<file path="config.mk">
export PLATFORM = ihp-sg13g2
export DESIGN_NAME = hyst_track_flat
export DESIGN_NICKNAME = d
export VERILOG_FILES = /design/src/rtl/hyst_track_if.sv /design/src/rtl/hyst_track.sv /design/src/flat_wrapper.sv
export SDC_FILE = /design/constraint.sdc
export NUM_CORES = 2
export LEC_CHECK = 0
export BUFFER_PORTS_ARGS = -buffer_cell sg13g2_buf_2
export CAP_MARGIN = 20
export CORE_MARGIN = 22
export CORE_UTILIZATION = 45
export CTS_BUF_LIST = sg13g2_buf_4 sg13g2_buf_8 sg13g2_buf_16
export CTS_CLUSTER_DIAMETER = 80
export CTS_CLUSTER_SIZE = 8
export DETAILED_ROUTE_END_ITERATION = 10
export PLACE_DENSITY = 0.59
export SYNTH_ARGS = -nofsm -noshare
export SYNTH_HDL_FRONTEND = slang
export SYNTH_SLANG_ARGS = --single-unit
</file>
<file path="constraint.sdc">
create_clock -name clk -period 3 [get_ports clk]
set_clock_uncertainty 0.15 [all_clocks]
set_input_delay 0.45 -clock clk [delete_from_list [all_inputs] [get_ports clk]]
set_output_delay 0.45 -clock clk [all_outputs]
set_load 0.03 [all_outputs]
</file>
<file path="src/rtl/hyst_track_if.sv">
// Pixel stream handshake shared by the classified input and the edge-map output.
`timescale 1ns/1ps
interface hyst_track_if;
  logic [7:0] dout;
  logic       valid;
  logic       last;
  logic       ready;

  modport master (output dout, valid, last, input ready);
  modport slave  (input dout, valid, last, output ready);
endinterface

</file>
<file path="src/rtl/hyst_track.sv">
// Hysteresis edge tracking: promotes weak pixels touching a strong neighbour.
// Output stream runs one row behind the input; the last row is flushed at frame end.
`timescale 1ns/1ps
module hyst_track #(
  parameter int IMG_W = 256,
  parameter int IMG_H = 4100
) (
  input  logic         clk,
  input  logic         rst_n,
  hyst_track_if.slave  dualth_axi,
  hyst_track_if.master hyst_axi,
  output logic         hyst_err
);

  // state | meaning
  // FILL  | input row 0 into line buffers, no output
  // RUN   | input rows 1..H-1, emit row r-1 one column behind
  // DRAIN | emit last column of row r-1, input stalled
  // FLUSH | emit row H-1 against a zero bottom row, input stalled

  localparam int COL_W = (IMG_W > 1) ? $clog2(IMG_W) : 1;
  localparam int ROW_W = (IMG_H > 1) ? $clog2(IMG_H) : 1;
  localparam logic [COL_W-1:0] COL_LAST = COL_W'(IMG_W - 1);
  localparam logic [ROW_W-1:0] ROW_LAST = ROW_W'(IMG_H - 1);
  localparam logic [1:0] CLS_STRONG = 2'b10;
  localparam logic [1:0] CLS_WEAK   = 2'b01;

  typedef enum logic [1:0] {S_FILL, S_RUN, S_DRAIN, S_FLUSH} state_t;
  state_t state, state_nxt;

  logic [COL_W-1:0] col, fcol, fcol_inc;
  logic [ROW_W-1:0] row;
  logic [1:0] lb0 [IMG_W];
  logic [1:0] lb1 [IMG_W];
  // win[row][col]: row 0 top .. 2 bottom, col 0 left .. 2 right
  logic [2:0][2:0][1:0] win, win_nxt;
  logic [2:0][1:0]      new_col;
  logic [1:0] in_cls;

  logic in_ready, accept, slot_free;
  logic out_load, load_last, win_shift;
  logic edge_pix, nb_strong;
  logic [7:0] out_dout;
  logic out_valid, out_last;

  assign slot_free = !out_valid || hyst_axi.ready;
  // Ready is forced low while reset is held so nothing is accepted mid-reset.
  assign dualth_axi.ready = in_ready && rst_n;
  assign accept    = dualth_axi.valid && dualth_axi.ready;
  assign fcol_inc  = fcol + 1'b1;

  always_comb begin
    in_cls = CLS_WEAK;
    if (dualth_axi.dout == 8'hFF)      in_cls = CLS_STRONG;
    else if (dualth_axi.dout == 8'h00) in_cls = 2'b00;
  end

  always_ff @(posedge clk or negedge rst_n) begin
    if (!rst_n) state <= S_FILL;
    else        state <= state_nxt;
  end

  always_comb begin
    state_nxt = state;
    case (state)
      S_FILL:  if (accept && col == COL_LAST) state_nxt = S_RUN;
      S_RUN:   if (accept && col == COL_LAST) state_nxt = S_DRAIN;
      S_DRAIN: if (slot_free) state_nxt = (row == '0) ? S_FLUSH : S_RUN;
      S_FLUSH: if (slot_free && fcol == COL_LAST) state_nxt = S_FILL;
      default: state_nxt = S_FILL;
    endcase
  end

  always_comb begin
    in_ready  = 1'b0;
    out_load  = 1'b0;
    load_last = 1'b0;
    win_shift = 1'b0;
    case (state)
      S_FILL: in_ready = 1'b1;
      S_RUN: begin
        in_ready  = slot_free;
        win_shift = dualth_axi.valid && slot_free;
        out_load  = dualth_axi.valid && slot_free && (col != '0);
      end
      S_DRAIN: begin
        out_load  = slot_free;
        load_last = 1'b1;
        win_shift = slot_free;
      end
      S_FLUSH: begin
        out_load  = slot_free;
        load_last = (fcol == COL_LAST);
        win_shift = slot_free;
      end
      default: ;
    endcase
  end

  // Column entering the window; anything outside the image stays zero.
  always_comb begin
    new_col = '0;
    case (state)
      S_RUN: begin
        new_col[0] = (row == ROW_W'(1)) ? 2'b00 : lb1[col];
        new_col[1] = lb0[col];
        new_col[2] = in_cls;
      end
      S_FLUSH: begin
        if (fcol != COL_LAST) begin
          new_col[0] = lb1[fcol_inc];
          new_col[1] = lb0[fcol_inc];
        end
      end
      default: ;
    endcase
  end

  always_comb begin
    win_nxt = win;
    if (win_shift) begin
      for (int r = 0; r < 3; r++) begin
        win_nxt[r][0] = (state == S_RUN && col == '0) ? 2'b00 : win[r][1];
        win_nxt[r][1] = (state == S_RUN && col == '0) ? 2'b00 : win[r][2];
        win_nxt[r][2] = new_col[r];
      end
    end
  end

  always_comb begin
    nb_strong = 1'b0;
    for (int r = 0; r < 3; r++) begin
      for (int c = 0; c < 3; c++) begin
        if ((r != 1 || c != 1) && win_nxt[r][c] == CLS_STRONG) nb_strong = 1'b1;
      end
    end
    edge_pix = (win_nxt[1][1] == CLS_STRONG) ||
               (win_nxt[1][1] == CLS_WEAK && nb_strong);
  end

  always_ff @(posedge clk) begin
    if (accept) begin
      lb0[col] <= in_cls;
      lb1[col] <= lb0[col];
    end
  end

  // DRAIN primes the window with column 0 of the just-finished row so FLUSH
  // can emit one beat per cycle; a following RUN row overwrites it anyway.
  always_ff @(posedge clk or negedge rst_n) begin
    if (!rst_n) begin
      win <= '0;
    end else if (state == S_DRAIN && slot_free) begin
      win       <= '0;
      win[0][2] <= lb1[0];
      win[1][2] <= lb0[0];
    end else begin
      win <= win_nxt;
    end
  end

  always_ff @(posedge clk or negedge rst_n) begin
    if (!rst_n) begin
      col      <= '0;
      row      <= '0;
      hyst_err <= 1'b0;
    end else if (accept) begin
      if (col == COL_LAST) begin
        col <= '0;
        row <= (row == ROW_LAST) ? '0 : row + 1'b1;
      end else begin
        col <= col + 1'b1;
      end
      if (dualth_axi.last != (col == COL_LAST)) hyst_err <= 1'b1;
    end
  end

  always_ff @(posedge clk or negedge rst_n) begin
    if (!rst_n)                          fcol <= '0;
    else if (state == S_FLUSH && slot_free) fcol <= (fcol == COL_LAST) ? '0 : fcol_inc;
  end

  always_ff @(posedge clk or negedge rst_n) begin
    if (!rst_n) begin
      out_valid <= 1'b0;
      out_last  <= 1'b0;
      out_dout  <= 8'h00;
    end else if (out_load) begin
      out_valid <= 1'b1;
      out_last  <= load_last;
      out_dout  <= edge_pix ? 8'hFF : 8'h00;
    end else if (hyst_axi.ready) begin
      out_valid <= 1'b0;
      out_last  <= 1'b0;
    end
  end

  assign hyst_axi.valid = out_valid;
  assign hyst_axi.last  = out_last;
  assign hyst_axi.dout  = out_dout;

endmodule

</file>
<file path="src/flat_wrapper.sv">
// flat-port wrapper written by rule: the top's interface ports become plain ports
module hyst_track_flat 
#(
  parameter int IMG_W = 256,
  parameter int IMG_H = 4100
)
  (clk, rst_n, hyst_err, dualth_axi_dout, dualth_axi_valid, dualth_axi_last, dualth_axi_ready, hyst_axi_dout, hyst_axi_valid, hyst_axi_last, hyst_axi_ready);
  hyst_track_if dualth_axi_i ();
  hyst_track_if hyst_axi_i ();
  input  logic clk;
  input  logic rst_n;
  output logic hyst_err;
  input wire logic [$bits(dualth_axi_i.dout)-1:0] dualth_axi_dout;
  input wire logic [$bits(dualth_axi_i.valid)-1:0] dualth_axi_valid;
  input wire logic [$bits(dualth_axi_i.last)-1:0] dualth_axi_last;
  output wire logic [$bits(dualth_axi_i.ready)-1:0] dualth_axi_ready;
  output wire logic [$bits(hyst_axi_i.dout)-1:0] hyst_axi_dout;
  output wire logic [$bits(hyst_axi_i.valid)-1:0] hyst_axi_valid;
  output wire logic [$bits(hyst_axi_i.last)-1:0] hyst_axi_last;
  input wire logic [$bits(hyst_axi_i.ready)-1:0] hyst_axi_ready;
  assign dualth_axi_i.dout = dualth_axi_dout;
  assign dualth_axi_i.valid = dualth_axi_valid;
  assign dualth_axi_i.last = dualth_axi_last;
  assign dualth_axi_ready = dualth_axi_i.ready;
  assign hyst_axi_dout = hyst_axi_i.dout;
  assign hyst_axi_valid = hyst_axi_i.valid;
  assign hyst_axi_last = hyst_axi_i.last;
  assign hyst_axi_i.ready = hyst_axi_ready;
  hyst_track #(.IMG_W(IMG_W), .IMG_H(IMG_H)) u_core (.clk(clk), .rst_n(rst_n), .dualth_axi(dualth_axi_i), .hyst_axi(hyst_axi_i), .hyst_err(hyst_err));
endmodule
</file>
======== Word level (Yosys, flattened, before mapping) ========
Memory sizes are Yosys's and may differ from the RTL's.
Cells that the tools add are included.
cells by class
  $add $sub $neg .......................... 3
  $mul .................................... 0
  div/mod/pow operators ................... 0
  $lt $le $gt $ge ......................... 0
  eq/ne operators ......................... 24
  shift-type cells ........................ 0
  multiplexer cells ....................... 41
  bitwise gates (word level) .............. 0
  reduce and logical (&&, ||, !) cells .... 23
operators with widths
  kind                                                   count
  2-to-1 mux 18 bit                                      2
  2-to-1 mux 2 bit                                       14
  == test 8 bit, second input constant                   3
  2-to-1 mux 8 bit                                       3
  == test 2 bit, second input constant                   11
  adder 8 x 1 -> 8 bit, second input constant            2
  zero test 8 bit                                        2
  2-to-1 mux 1 bit                                       14
  adder 13 x 1 -> 13 bit, second input constant          1
  == test 13 x 1 -> 1 bit, second input constant         1
  == test 13 bit, second input constant                  1
  zero test 13 bit                                       1
  2-to-1 mux 13 bit                                      1
  logical AND 1 bit                                      10
  inequality test 2 x 1 -> 1 bit, second input constant  4
  inequality test 8 bit, second input constant           1
  one-hot mux 1 bit (2 select lines)                     4
  one-hot mux 2 bit (4 select lines)                     1
  one-hot mux 4 bit (2 select lines)                     1
  nonzero test 8 bit                                     1
  == test 2 x 1 -> 1 bit, second input constant          2
  2-to-1 mux 4 bit                                       1
  AND reduction 2 bit                                    2
  AND reduction 4 bit                                    1
  other kinds (6)                                        7
word-level totals
  register bits ........................... 60
  bits in latches ......................... 0
  RAM bits ................................ 1024
  bits in read-only memories .............. 0
  output and inout bits ................... 12
  memories ................................ 2
memory list
  memory      depth  width  rd ports  clocked after Yosys merged registers in  wr ports  RTL line          text
  u_core.lb0  256    2      3         0                                        1         hyst_track.sv:33  logic [1:0] lb0 [IMG_W];
  u_core.lb1  256    2      3         0                                        1         hyst_track.sv:34  logic [1:0] lb1 [IMG_W];

======== Logic depth before layout (Yosys ltp) ========
  depth after elaboration ................. 17
  gate-level depth with buffers ........... 16
  mapped depth without buffers ............ 10

======== Least setup slack after synthesis ========
Ideal clock, no wire load.
  kind .................................... input-to-reg
  start ................................... input port hyst_axi_ready
  end ..................................... register u_core.row[12]
  library setup time ...................... 0.123 ns
  arrival ................................. 2.015 ns
  required time ........................... 2.727 ns
  path slack .............................. 0.712 ns
  stages .................................. 16
  cell sequence ........................... buf_2 nand3b_1 nand4_1 buf_1 nor2_2 buf_8 and3_1 buf_2 and4_1 buf_8 and4_1 buf_2 nand3_1 nor2_2 a21o_1 o21ai_1
on the way
  longest elaborated chain between the ends .. 5
ends and longest elaborated chain
  item                                  RTL line            text
  start: declaration                    flat_wrapper.sv:20  input wire logic [$bits(hyst_axi_i.ready)-1:0] hyst_axi_ready;
  logical OR 1 bit                      hyst_track.sv:46    assign slot_free = !out_valid || hyst_axi.ready;
  one-hot mux 1 bit (2 select lines)    hyst_track.sv:79    case (state)
  logical AND 1 bit                     hyst_track.sv:48    assign dualth_axi.ready = in_ready && rst_n;
  logical AND 1 bit                     hyst_track.sv:49    assign accept = dualth_axi.valid && dualth_axi.ready;
  AND reduction 2 bit (no source line)  n/a
  end signal: assignment                hyst_track.sv:170   row <= (row == ROW_LAST) ? '0 : row + 1'b1;
  end: declaration                      hyst_track.sv:32    logic [ROW_W-1:0] row;
No other way between the ends.
A chain may end at the register's enable or synchronous reset.

======== Final worst setup path ========
  start ................................... register u_core.col[1]
  end ..................................... memory u_core.lb1[25][0]
on the way
  longest elaborated chain between the ends .. 1
ends and longest elaborated chain
  item                      RTL line           text
  start: declaration        hyst_track.sv:31   logic [COL_W-1:0] col, fcol, fcol_inc;
  start signal: assignment  hyst_track.sv:172  col <= col + 1'b1;
  memory (256 x 2 bit)      n/a
  end: declaration          hyst_track.sv:34
Several ways; a longest one is shown, not always the timed one.

==> flow_summary.ini <==
[synth]
ys_seq_area_share_pct = 48.6
avgSynthCellArea_um2 = 23.0
synth_top_area_cell = dfrbpq_1
synthTopCellsByArea = dfrbpq_1, mux2_1, mux4_1, buf_2, nand2_1
syn_area_mm2 = 0.108
yosys_warnings = 1
synth_top_area_share_pct = 48.6
synth.distinct_cells = 34
ys_ff_latch = 1075
postSynthCellCount = 4711

[timing]
relSlewSlack_pct = 63.3
rsz0062_at_grt = yes
hold_violations = 0
setup_viol = 0
final_max_slew_viol_count = 0
max_clock_freq_mhz = 336
tightest_slew_ps = 921
period_minus_slack_ps = 2980
finalCritPeriodShare_pct = 99.3
drv_fanout = 1

[floorplan]
die-area_mm2 = 0.286
rows = 129
ios = 25
core_mm2 = 0.239
dieWidth_um = 535
n_tap_cell = 0
die_h_um = 535
start_util_pct = 45.3

[grt]
grt_pass1_vias = 46200
grt_usage_pct = 14.0
use_metal4_pct = 1.47
grt.metal2_usage_pct = 30.8
metal3_usage_pct = 24.1
grt_antenna_before_repair = 2
grt_first_pass_wirelength_um = 434000
top_usage_layer = Metal2
overflow = 0
grt_max_degree = 17

[route]
routed-wl-metal3_um = 151000
drtAntennaViolNets = 0
drc_errors = 0
wl_metal4_um = 21300
wl_per_cell_um = 50.1
vias = 45300
via_per_inst = 7.14
dr.pass1.iters = 5
dr.first_iter.drc_count = 3719
wirelength_um = 318000
wl_metal2_um = 143000

[clocking]
clockRootBuffer = buf_16
cts-buffers-inserted = 190
cts_tree = done
clkSinkCount = 1075
h-tree-depth = 5
clock_latency_ps = 450
clk_pin_slew_ps = 30
cts_buffer_depth = 4

[critical_path]
crit_path_max_fanout = 8
cp_data_required_time_ps = 3180
crit_path_start_kind = flop
cp.arrival_ps = 3160
path_class = flop to flop
endpoint_kind = flop

[finish]
fin_util_pct = 54.0
drive_above_1_share_pct = 9.42
diodes = 0
area_delta_synth_final_pct = 19.1
fin_nets = 6327

[placement]
place_congestion = 0.600
hpwl_um = 252000
portBuffers = 24

[status]
status = complete, but fails checks
violations = fanout limit

[job]
drv_cap = 0

[power_and_ir_drop]
irDropWorstVdd_mv = 16.6
powerDensity_mw_per_mm2 = 365
leakage_nw = 7720
design_power_total_mw = 47.1

[worst_hold_path]
min_path_type = flop to flop
-- critical path, cell delays in order (launching register included) --
cell,delay [ps]
dfrbpq_1,250
buf_4,190
buf_4,170
buf_2,150
mux4_1,250
a221oi_1,430
nand4_1,210
a22oi_1,170
nand4_1,200
buf_1,110
buf_2,110
buf_2,160
buf_1,170
mux2_1,140
-- metrics by stage --
| stage | instances | setup slack (ps) | hold slack, ps | area (um^2) | setup TNS (ps) |
|---|---|---|---|---|---|
| after floorplan | 5734 | 712 | 119 | 116000 | 0 |
| after global placement | 6117 | -81.5 | 125 | 119000 | -4680 |
| after CTS | 6343 | 36.8 | 64.4 | 129000 | 0 |
| after detailed placement | 6117 | -93.4 | 128 | 119000 | -2060 |
| final | 6346 | 20.1 | 131 | 129000 | 0 |
| after global routing | 6346 | -11.5 | 114 | 129000 | -11.5 |
-- report_power, final --
part           switching (mW)  total, mW  internal (mW)
registers               0.329       20.4           20.1
logic                    5.85       11.6           5.78
clock network            4.96       15.0           10.1
-- timing repair --
action / in CTS / in global routing
pin swaps: 1 / 8
endpoints found under the setup margin: 139 / 283
setup buffers: 0 / 4
hold endpoints to repair: 3 / 0
resized for setup: 5 / 25
hold buffers: 2 / 0
-- sequential cells by signal, indices dropped and copies added, names as in the netlist --
register               count
u_core.lb0               512
u_core.lb1               512
u_core.win                16
u_core.row                13
u_core.col                 8
u_core.fcol                8
u_core.state               2
u_core.hyst_axi.dout       1
u_core.hyst_axi.last       1
u_core.hyst_axi.valid      1
u_core.hyst_err            1
-- routing by layer --
| metal | share of wire [%] | vias up |
|---|---|---|
| Metal5 | 0.93 | - |
| Metal4 | 6.7 | 135 |
| Metal3 | 47 | 1966 |
| Metal2 | 45 | 22100 |
| Metal1 | - | 21100 |
-- cell usage in the layout (no fill, tap or decap), drive strengths merged, types with 32 or more instances in the layout --
master | Yosys | layout
nor2b | 36 | 36
nor3 | 35 | 35
nand2b | 78 | 78
xnor2 | 32 | 32
a22oi | 167 | 167
inv | 42 | 56
tiehi | 1 | 1024
nand4 | 53 | 53
buf | 510 | 1106
nand3 | 110 | 110
mux2 | 1192 | 1192
nand2 | 289 | 289
a21o | 48 | 48
mux4 | 372 | 372
dfrbpq | 1075 | 1075
a221oi | 130 | 130
a21oi | 92 | 92
o21ai | 107 | 107
nor2 | 216 | 216
-- final timing paths --
check                      slack (ps)            start           endpoint  cells after the start
min in group asynchronous         290            rst_n     u_core.win[15]                      2
setup / recovery                   20    u_core.col[1]  u_core.lb1[25][0]                     13
max in group asynchronous        1450            rst_n      u_core.col[4]                      5
hold / removal                    130  u_core.hyst_err    u_core.hyst_err                      1
hold reg to reg                   130  u_core.hyst_err    u_core.hyst_err                      1
setup reg to reg                   20    u_core.col[1]  u_core.lb1[25][0]                     13
-- synth_stat cells --
| cell type | count |
|---|---|
| tiehi | 1 |
| dfrbpq_1 | 1075 |
| nand3b_1 | 11 |
| a21oi_1 | 92 |
| nand4_1 | 53 |
| inv_2 | 1 |
| inv_1 | 41 |
| buf_2 | 241 |
| nand2_2 | 1 |
| mux4_1 | 372 |
| buf_1 | 166 |
| or2_1 | 14 |
| nor3_1 | 35 |
| nor2_2 | 3 |
| nand2_1 | 288 |
| nor2b_1 | 36 |
| xnor2_1 | 32 |
| and4_1 | 9 |
| nor2_1 | 213 |
| mux2_1 | 1192 |
| buf_8 | 17 |
| or4_1 | 5 |
| nor4_1 | 25 |
| nand3_1 | 110 |
| o21ai_1 | 107 |
| and2_1 | 30 |
| buf_4 | 86 |
| a221oi_1 | 130 |
| a22oi_1 | 167 |
| nand2b_1 | 78 |
| a21o_1 | 48 |
| xor2_1 | 8 |
| and3_1 | 18 |
| or3_1 | 6 |
-- layout make-up --
type                       instances  area, um^2
fill                           12500      110000
clock buffer                     210        9390
inverter                          42         230
multi-input combinational       3083       50500
tie                             1024        7430
timing repair buffer             898        8770
sequential                      1075       52700
clock inverter                    14         103
-- kinds of logic after synthesis --
| group | count (synthesis) | share of synthesized area [%] |
|---|---|---|
| muxes | 1564 | 33.0 |
| DFF | 1075 | 48.6 |
| and+or+nand+nor | 935 | 7.31 |
| buffers and inverters | 552 | 4.86 |
| AOI/OAI and AO/OA | 544 | 5.64 |
| xor gates and xnor gates | 40 | 0.536 |
| other | 1 | 0.00670 |
Note: power is estimated with default switching activity, not from simulation.
